[config.mk]
export PLATFORM = asap7
export DESIGN_NAME = fifo_pkt_reader_flat
export DESIGN_NICKNAME = d
export VERILOG_FILES = /design/src/rtl/fifo_pkt_reader_if.sv /design/src/rtl/fifo_pkt_reader.sv /design/src/flat_wrapper.sv
export SDC_FILE = /design/constraint.sdc
export NUM_CORES = 1
export LEC_CHECK = 0
export ABC_CLOCK_PERIOD_IN_PS = 430
export BUFFER_PORTS_ARGS = -buffer_cell BUFx2_ASAP7_75t_R
export CAP_MARGIN = 20
export CORE_UTILIZATION = 45
export CORNER = WC
export CTS_CLUSTER_SIZE = 30
export DETAILED_ROUTE_END_ITERATION = 12
export GPL_TIMING_DRIVEN = 0
export PLACE_DENSITY = 0.77
export SETUP_SLACK_MARGIN = 20.0
export SLEW_MARGIN = 15
export SYNTH_ARGS = -nofsm -noshare
export SYNTH_HDL_FRONTEND = slang
export SYNTH_SLANG_ARGS = --single-unit
[constraint.sdc]
# times in ps, capacitances in fF
create_clock -name clk_i -period 430 [get_ports clk_i]
set_input_delay 86 -clock clk_i [delete_from_list [all_inputs] [get_ports clk_i]]
set_output_delay 86 -clock clk_i [all_outputs]
set_load 2 [all_outputs]
[src/rtl/fifo_pkt_reader_if.sv]
// FIFO read port plus valid/ready streaming source, bundled for fifo_pkt_reader.
// The master modport is the reader's view; the slave modport is the FIFO/sink side.
interface fifo_pkt_reader_if #(
    parameter int DWIDTH = 16
);
    logic [DWIDTH-1:0] fifo_q_i;
    logic              fifo_empty_i;
    logic              fifo_rdreq_o;
    logic [DWIDTH-1:0] src_data_o;
    logic              src_valid_o;
    logic              src_ready_i;
    logic              src_startofpacket_o;
    logic              src_endofpacket_o;

    modport master (
        input  fifo_q_i, fifo_empty_i, src_ready_i,
        output fifo_rdreq_o, src_data_o, src_valid_o,
               src_startofpacket_o, src_endofpacket_o
    );

    modport slave (
        output fifo_q_i, fifo_empty_i, src_ready_i,
        input  fifo_rdreq_o, src_data_o, src_valid_o,
               src_startofpacket_o, src_endofpacket_o
    );
endinterface

[src/rtl/fifo_pkt_reader.sv]
// Pops a show-ahead FIFO into a 2-entry skid buffer and streams fixed-length
// packets with sop/eop; an enable FSM only stops on packet boundaries.
module fifo_pkt_reader #(
    parameter int DWIDTH  = 16,
    parameter int PKT_LEN = 8,
    parameter int CWIDTH  = $clog2(PKT_LEN),
    parameter int PCWIDTH = 16
) (
    input  logic               clk_i,
    input  logic               srst_i,
    input  logic               enable_i,
    fifo_pkt_reader_if.master  bus,
    output logic [PCWIDTH-1:0] pkt_cnt_o,
    output logic               busy_o
);
    typedef enum logic [1:0] {IDLE, RUN, FINISH} state_t;

    localparam logic [CWIDTH-1:0] LAST = CWIDTH'(PKT_LEN - 1);

    state_t                       state_q, state_d;
    logic [1:0]                   buf_cnt_q, buf_cnt_d;
    logic [1:0][DWIDTH-1:0]       buf_data_q, buf_data_d;
    logic [CWIDTH-1:0]            pop_cnt_q, pop_cnt_d;
    logic [CWIDTH-1:0]            out_cnt_q, out_cnt_d;
    logic [PCWIDTH-1:0]           pkt_cnt_q, pkt_cnt_d;

    logic pop_allowed, pop, valid, xfer, sop, eop;

    // Pop decision uses only registered state and the empty flag, so src_ready_i
    // never reaches fifo_rdreq_o combinationally.
    always_comb begin
        pop_allowed = (state_q == RUN) || (state_q == FINISH && pop_cnt_q != '0);
        pop         = pop_allowed && !bus.fifo_empty_i && (buf_cnt_q < 2'd2);
        valid       = (buf_cnt_q != 2'd0);
        xfer        = valid && bus.src_ready_i;
        sop         = (out_cnt_q == '0);
        eop         = (out_cnt_q == LAST);
    end

    // Slot 0 is always the head; a transfer shifts slot 1 down before any pop lands.
    always_comb begin
        buf_data_d = buf_data_q;
        buf_cnt_d  = buf_cnt_q;
        if (xfer) begin
            buf_data_d[0] = buf_data_q[1];
            buf_cnt_d     = buf_cnt_q - 2'd1;
        end
        if (pop) begin
            buf_data_d[buf_cnt_d[0]] = bus.fifo_q_i;
            buf_cnt_d                = buf_cnt_d + 2'd1;
        end
    end

    always_comb begin
        pop_cnt_d = pop_cnt_q;
        if (pop) pop_cnt_d = (pop_cnt_q == LAST) ? '0 : pop_cnt_q + CWIDTH'(1);
        out_cnt_d = out_cnt_q;
        if (xfer) out_cnt_d = (out_cnt_q == LAST) ? '0 : out_cnt_q + CWIDTH'(1);
        pkt_cnt_d = pkt_cnt_q;
        if (xfer && eop) pkt_cnt_d = pkt_cnt_q + PCWIDTH'(1);
    end

    always_comb begin
        state_d = state_q;
        unique case (state_q)
            IDLE:    if (enable_i) state_d = RUN;
            RUN:     if (!enable_i) state_d = FINISH;
            FINISH: begin
                if (enable_i)
                    state_d = RUN;
                else if (pop_cnt_q == '0 && buf_cnt_q == 2'd0 && !pop)
                    state_d = IDLE;
            end
            default: state_d = IDLE;
        endcase
    end

    always_ff @(posedge clk_i) begin
        if (srst_i) begin
            state_q   <= IDLE;
            buf_cnt_q <= 2'd0;
            pop_cnt_q <= '0;
            out_cnt_q <= '0;
            pkt_cnt_q <= '0;
        end else begin
            state_q   <= state_d;
            buf_cnt_q <= buf_cnt_d;
            pop_cnt_q <= pop_cnt_d;
            out_cnt_q <= out_cnt_d;
            pkt_cnt_q <= pkt_cnt_d;
        end
    end

    always_ff @(posedge clk_i) begin
        buf_data_q <= buf_data_d;
    end

    always_comb begin
        bus.fifo_rdreq_o        = pop;
        bus.src_data_o          = buf_data_q[0];
        bus.src_valid_o         = valid;
        bus.src_startofpacket_o = valid && sop;
        bus.src_endofpacket_o   = valid && eop;
        pkt_cnt_o               = pkt_cnt_q;
        busy_o                  = (state_q != IDLE) || valid;
    end
endmodule

[src/flat_wrapper.sv]
// flat-port wrapper written by rule: the top's interface ports become plain ports
module fifo_pkt_reader_flat 
#(
    parameter int DWIDTH  = 16,
    parameter int PKT_LEN = 8,
    parameter int CWIDTH  = $clog2(PKT_LEN),
    parameter int PCWIDTH = 16
)
  (clk_i, srst_i, enable_i, pkt_cnt_o, busy_o, bus_fifo_q_i, bus_fifo_empty_i, bus_src_ready_i, bus_fifo_rdreq_o, bus_src_data_o, bus_src_valid_o, bus_src_startofpacket_o, bus_src_endofpacket_o);
  fifo_pkt_reader_if #(.DWIDTH(DWIDTH)) bus_i ();
  input  logic clk_i;
  input  logic srst_i;
  input  logic enable_i;
  output logic [PCWIDTH-1:0] pkt_cnt_o;
  output logic busy_o;
  input wire logic [$bits(bus_i.fifo_q_i)-1:0] bus_fifo_q_i;
  input wire logic [$bits(bus_i.fifo_empty_i)-1:0] bus_fifo_empty_i;
  input wire logic [$bits(bus_i.src_ready_i)-1:0] bus_src_ready_i;
  output wire logic [$bits(bus_i.fifo_rdreq_o)-1:0] bus_fifo_rdreq_o;
  output wire logic [$bits(bus_i.src_data_o)-1:0] bus_src_data_o;
  output wire logic [$bits(bus_i.src_valid_o)-1:0] bus_src_valid_o;
  output wire logic [$bits(bus_i.src_startofpacket_o)-1:0] bus_src_startofpacket_o;
  output wire logic [$bits(bus_i.src_endofpacket_o)-1:0] bus_src_endofpacket_o;
  assign bus_i.fifo_q_i = bus_fifo_q_i;
  assign bus_i.fifo_empty_i = bus_fifo_empty_i;
  assign bus_i.src_ready_i = bus_src_ready_i;
  assign bus_fifo_rdreq_o = bus_i.fifo_rdreq_o;
  assign bus_src_data_o = bus_i.src_data_o;
  assign bus_src_valid_o = bus_i.src_valid_o;
  assign bus_src_startofpacket_o = bus_i.src_startofpacket_o;
  assign bus_src_endofpacket_o = bus_i.src_endofpacket_o;
  fifo_pkt_reader #(.DWIDTH(DWIDTH), .PKT_LEN(PKT_LEN), .CWIDTH(CWIDTH), .PCWIDTH(PCWIDTH)) u_core (.clk_i(clk_i), .srst_i(srst_i), .enable_i(enable_i), .bus(bus_i), .pkt_cnt_o(pkt_cnt_o), .busy_o(busy_o));
endmodule
==> impl_metrics.yaml, run 1 <==
power_and_ir_drop:
  peakVddDrop_mv: 2.727
  p_total_uw: 363.5
  leakage_uw: 0.7466
  power_density_mw_per_mm2: 6572
worst_setup_path:
  end_kind: "output port"
  crit_fanout: 2
  ff2ff_setup_slack_ps: -8
  critPathLaunchType: "flop"
  reg2reg_to: "u_core.pkt_cnt_o[7]"
  r2r-start: "u_core.buf_cnt_q[1]"
  required_ps: 344
  crit_type: "flop to output port"
  r2r_cells: 7
  cp.arrival_ps: 374
floorplan:
  die_area_um2: 141.6
  ios: 58
  start_util_pct: 46.17
  fp.dieW_um: 11.90
  core_um2: 95.53
  row_count: 36
  dieHeight_um: 11.90
logic_synthesis:
  netlist.area_leader.share_pct: 38.35
  yosysUniqueCellTypes: 31
  ys_top_cells_by_count: "DFFHQNx1 (58), INVx1 (58), AO21x1 (39)"
  syn_nets: 382
  yosys_warnings: 1
  synth_compound_area_share_pct: 23.34
  synth_fa_ha_area_share_pct: 0
  synth_seq_area_share_pct: 38.35
  ys_seq_elements: 58
  netlist_area_um2: 44.11
  yosys.area_share.simple_pct: 22.51
  synthFlopType: "DFFHQNx1"
  synth_comb_area_leader: "compound AO/OA/AOI/OAI gates"
  synth_cells: 361
  syn_avg_cell_area_um2: 0.1222
  synthTopCellsByArea: "DFFHQNx1 (38%), OA21x2 (8.1%), AO21x1 (7.7%)"
  async_reset_ff_share_pct: 0
  synth_xor_area_share_pct: 1.488
  yosys.area.top_type: "DFFHQNx1"
finish:
  drive_gt1_share_pct: 46.29
  fill_cells: 494
  seqCellArea_um2: 16.91
  area_delta_synth_final_pct: 25.42
  diodes: 0
  multi_input_area_um2: 21.24
  nets: 475
run_status:
  violations: "setup timing"
  outcome: "finished, violations left"
cts:
  cts_inserted_buffers: 9
  clk_latency_ps: 95
  cts_root_buf: "BUFx2"
  clockBufferDepth: 2
  htreeDepth: 3
  cts_tree: "built"
  cts_num_sinks: 58
  clkTransAtPathRegs_ps: 47
  ctsHoldBuffers: 0
worst_hold_path:
  worstHoldPathType: "primary input to flop"
  hold-path-cell-count: 2
  min-delay-start: "srst_i"
  min_to: "u_core.buf_cnt_q[0]"
sta:
  final_max_slew_viol_count: 0
  slew_headroom_pct: 66.20
  fin_crit_ps: 459.7
  grt_setup_unrepaired: "true"
  worst_slack_ps: -29.74
  post-route-period-util_pct: 106.9
  setup_tns_ps: -79.89
  max_freq_ghz: 2.175
  hold_viol: 0
  worst_slew_pin_slew_ps: 108.2
  setup_violations: 5
  skew_ps: 10.55
drt:
  routed_via_density: 6.596
  drt_iter0_drc: 75
  ant_nets: 0
  vias: 3496
  drc_errors: 0
  dr_wl_m4_um: 99
  wl_per_cell_um: 1.791
  first_pass_iters: 4
  drt-total-wl_um: 949
  wl_m3_um: 456
  wl_m2_um: 341
grt:
  grt_pass1_vias: 3323
  track_usage_pct: 8.326
  globalRouteOverflowTotal: 0
  grt_max_degree: 11
  grt_pass1_wl_um: 1479
job:
  maxCapViolCount: 0
placed_design:
  port_buffers: 57
  dp_hpwl_um: 633.9
  gp_congestion: 0.5632
[cell families (layout without fill, tap and decap cells)]
kind of cell | after synthesis | count (layout)
AND/OR/NAND/NOR | 98 | 98
XOR/XNOR | 4 | 4
AO/OA/AOI/OAI | 95 | 95
flip-flops | 58 | 58
buffers and inverters | 106 | 203
[cells in the final DEF, fill, tap and decap left out, types with 5 or more instances in the layout]
master	count
AND3x1	12
AND4x1	19
AO21x1	39
AO31x2	5
BUFx2	100
BUFx3	20
BUFx6f	18
DFFHQNx1	58
INVx1	58
NAND2x1	5
NOR2x1	6
OA211x2	6
OA21x2	35
OR3x1	10
OR4x1	24
[per-layer routing]
metal	global-route usage, %	share of wire (%)
M6	0	0
M3	16.14	48
M7	0	0
M2	18.30	36
M5	3.863	5.5
M4	2.545	10
[worst max-delay path by stage]
| stage | start | endpoint | slack [ps] | cells past startpoint |
|---|---|---|---|---|
| global route | u_core.state_q[1] | bus_fifo_rdreq_o | -50 | 5 |
| finish | u_core.state_q[1] | bus_fifo_rdreq_o | -30 | 5 |
| CTS | u_core.state_q[1] | bus_fifo_rdreq_o | -40 | 5 |
| floorplan | u_core.buf_cnt_q[0] | bus_src_startofpacket_o | 51 | 4 |
| global placement | bus_src_ready_i | u_core.pkt_cnt_o[12] | -0.2 | 7 |
| detailed placement | bus_src_ready_i | u_core.pkt_cnt_o[12] | -5 | 7 |
[flip-flops by register name, indices dropped and copies added, names as in the netlist]
signal                 flops
u_core.pkt_cnt_o          16
u_core.state_q             2
u_core.bus.src_data_o     16
u_core.buf_cnt_q           2
u_core.buf_data_q         16
u_core.out_cnt_q           3
u_core.pop_cnt_q           3
[stage by stage]
stage,cell area (um^2),utilization (%),std cells,worst slack [ps],hold WS (ps)
after global placement,50.36,52.72,490,-0.1661,87.85
after detailed placement,50.36,52.72,490,-4.972,92.75
after floorplan,44.10,-,361,51.33,77.32
final,55.32,57.91,530,-29.74,17.51
after global routing,55.32,57.91,530,-49.59,8.461
after CTS,54.54,57.10,525,-40.38,14.70
[report_power, final]
group / switching (uW) / internal (uW)
Sequential: 5.98 / 163
Clock: 45.0 / 36.3
Combinational: 47.6 / 65.2
Total: 98.6 / 264
[cell type report]
class / count / area share [%]
sequential: 58 / 30.57
clock buffer: 14 / 2.319
buffer: 43 / 6.958
tap: 72 / 3.795
clock inverter: 1 / 0.1318
timing repair buffer: 86 / 13.02
inverter: 59 / 4.797
multi-input combinational: 197 / 38.40
[worst max-delay path, cell delays in order, from the launching register on]
cell      delay, ps
DFFHQNx1         97
BUFx3            39
OR4x1            60
BUFx6f           33
AND2x4           28
BUFx6f           25
[repair_timing]
item                       CTS  global route
resized for setup           44            21
pin swaps                   13            11
setup endpoints to repair   23            45
hold endpoints to repair     0             0
setup buffers               21             7
gates cloned                 0             2
Power figures use the tool's default switching activity.
==> run 2: changes to the inputs <==
ABC_AREA = 1   (was unset)
CORE_UTILIZATION = 58   (was 45)
CTS_BUF_LIST = BUFx4_ASAP7_75t_R BUFx8_ASAP7_75t_R   (was unset)
PLACE_DENSITY = 0.93   (was 0.77)
==> impl_metrics.yaml, run 2 <==
placed_design:
  dp.cells: 444
  dp_hpwl_um: 527
  gp_congestion: 0.5290
  dpl_cell_area_um2: 45.58
  port_buffers: 57
  place_worst_setup_slack_ps: -13.93
run_status:
  outcome: "finished, violations left"
  violations: "setup timing"
finish:
  stdcell_area_um2: 49.00
  mostFrequentLayoutCells: "BUFx2 (84), DFFHQNx1 (58), NOR2x1 (46)"
  diodes: 0
  drive_gt1_share_pct: 39.33
  finalNonFillerCells: 477
  fill_cells: 345
  area_delta_synth_final_pct: 23.84
  postLayoutCoreUtil_pct: 73.71
  mostFrequentLayoutCell: "BUFx2"
  nets: 433
drt:
  drt_iter0_drc: 50
  drt-total-wl_um: 753
  routed_via_density: 6.262
  dr_wl_m4_um: 72
  wl_m3_um: 381
  wl_per_cell_um: 1.579
  first_pass_iters: 3
  drc_errors: 0
  ant_nets: 0
  vias: 2987
  wl_m2_um: 266
logic_synthesis:
  netlist.area_leader.share_pct: 42.74
  synth_fa_ha_area_share_pct: 0
  synth_cells: 327
  synthTopCellsByArea: "DFFHQNx1 (43%), NOR2x1 (10%), AO21x1 (8.6%)"
  synth_compound_area_share_pct: 18.57
  yosys_warnings: 1
  synth_seq_area_share_pct: 42.74
  synth_comb_area_leader: "simple AND/OR/NAND/NOR gates"
  yosysMostFrequentCell: "DFFHQNx1"
  netlist_area_um2: 39.57
  async_reset_ff_share_pct: 0
  yosysUniqueCellTypes: 27
  syn_avg_cell_area_um2: 0.1210
  ys_top_cells_by_count: "DFFHQNx1 (58), NOR2x1 (46), INVx1 (45)"
  syn_nets: 348
  yosys.area.top_type: "DFFHQNx1"
  yosys.area_share.simple_pct: 27.12
  synthFlopType: "DFFHQNx1"
  synth_xor_area_share_pct: 0.8106
  ys_seq_elements: 58
worst_setup_path:
  r2r-start: "u_core.buf_cnt_q[1]"
  max_stage_delay_ps: 91
  path_cells: "BUFx3 > XOR2x2 > NAND2x2 > BUFx6f > INVx4 > BUFx6f"
  cp.arrival_ps: 356
  crit_fanout: 3
  critical_path.slowest_cell: "DFFHQNx1"
  end_kind: "output port"
  cp_num_buf_inv: 4
  crit_type: "flop to output port"
  critPathLaunchType: "flop"
  crit_top_cell: "BUFx6f"
  reg2reg_to: "u_core.bus.src_data_o[3]"
  required_ps: 344
  r2r_cells: 7
  ff2ff_setup_slack_ps: 12
  critical-path-top-delay-family: "buffers and inverters"
power_and_ir_drop:
  p_clk_share_pct: 18.2
  p_sw_uw: 136.9
  power_density_mw_per_mm2: 9527
  switching_share_pct: 29.32
  pwr-share-seq_pct: 46.5
  leakage_uw: 0.6181
  power_frac_comb_pct: 35.3
  internal_power_uw: 329.4
  peakVddDrop_mv: 2.819
floorplan:
  ios: 58
  row_count: 30
  dieHeight_um: 10.26
  die_area_um2: 105.2
  start_util_pct: 59.52
  fp.dieW_um: 10.26
  core_um2: 66.48
cts:
  cts_num_sinks: 58
  clk_latency_ps: 89
  ctsHoldBuffers: 0
  clockBufferDepth: 2
  htreeDepth: 3
  clkTransAtPathRegs_ps: 31
  cts_tree: "built"
  cts_inserted_buffers: 9
  cts_root_buf: "BUFx4"
worst_hold_path:
  min-delay-start: "enable_i"
  hold-path-cell-count: 3
  min_to: "u_core.state_q[1]"
  worstHoldPathType: "primary input to flop"
grt:
  track_usage_pct: 9.361
  grt_pass1_wl_um: 1227
  grt_pass1_vias: 2847
  globalRouteOverflowTotal: 0
  grt_max_degree: 11
sta:
  fin_crit_ps: 441.7
  skew_ps: 5.798
  final_max_slew_viol_count: 0
  max_freq_ghz: 2.264
  worst_slack_ps: -11.69
  post-route-period-util_pct: 102.7
  timing.hold.ws_ps: 29.68
  hold_viol: 0
  grt_setup_unrepaired: "true"
  worst_slew_pin_slew_ps: 78.79
  setup_violations: 1
  slew_headroom_pct: 75.38
job:
  maxCapViolCount: 0
==> run 2: changes by cell type in the layout (fill, tap and decap cells not counted), moves of 9 or more <==
cell,change
BUFx4,+9
OA21x2,-11
AND4x1,-17
BUFx2,-16
NOR2x1,+40
OR4x1,-23
INVx1,-14
NAND2x1,+10
BUFx6f,-14
==> run 2: what timing repair did <==
action,in CTS,in global routing
resized for setup,14,13
setup buffers,12,6
pin swaps,6,3
endpoints found under the setup margin,37,18
==> run 2: cell families (layout without fill, tap and decap cells) <==
logic type                count (synthesis)  count (layout)
xor gates and xnor gates                  2               2
DFF                                      58              58
buffers and inverters                    76             166
AOI/OAI and AO/OA                        75              75
and+or+nand+nor                         116             116
==> run 2: per-stage QoR <==
step	total power [uW]	TNS, ps
after floorplan	346.1	0
after global placement	378.1	-10.14
after detailed placement	380.9	-122.9
after CTS	464.9	-10.47
after global routing	481.5	-25.53
final	466.9	-11.69
==> run 2: worst max path at each step <==
stage / from / to / slack, ps / cells after the start
6_report: u_core.state_q[1] / bus_fifo_rdreq_o / -12 / 6
5_1_grt: u_core.state_q[1] / bus_fifo_rdreq_o / -22 / 6
4_1_cts: u_core.state_q[1] / bus_fifo_rdreq_o / -10 / 7
3_5_place_dp: u_core.buf_cnt_q[1] / u_core.bus.src_data_o[11] / -14 / 7
3_3_place_gp: u_core.buf_cnt_q[1] / u_core.bus.src_data_o[9] / -2 / 7
2_1_floorplan: u_core.buf_cnt_q[1] / u_core.bus.src_data_o[10] / 23 / 7
==> run 2: layout make-up <==
| class | count | area (um^2) | share of cell area, % |
|---|---|---|---|
| multi-input cells | 193 | 18.63 | 38.02 |
| flip-flops and latches | 58 | 16.91 | 34.51 |
| repair buffers | 74 | 5.613 | 11.45 |
| plain buffers | 29 | 2.493 | 5.088 |
| inverters | 47 | 2.129 | 4.344 |
| well taps | 60 | 1.750 | 3.570 |
| clock buffers | 10 | 1.094 | 2.231 |
| clock inverters | 6 | 0.3791 | 0.7736 |
==> run 2: routing by layer <==
metal  part of all wire [%]  global-route usage [%]
M2                       35                   19.24
M4                      9.6                   3.304
M3                       51                   19.01
M6                        0                       0
M7                        0                       0
M5                      4.2                   4.184
==> run 2: power by group through the flow <==
stage | logic (uW) | registers [uW] | clock network [uW]
6_report | 165 | 217 | 85.1
5_1_grt | 173 | 219 | 90.0
3_5_place_dp | 158 | 222 | 0
2_1_floorplan | 126 | 221 | 0
3_3_place_gp | 156 | 222 | 0
4_1_cts | 163 | 217 | 85.0
==> run 2: worst register-to-register path, stage by stage (launching register included) <==
cell and delay [ps]:
DFFHQNx1 88, BUFx3 40, NAND2x2 31, NAND2x2 29
XNOR2x2 61, AND3x2 67, BUFx4f 46, OA21x2 39
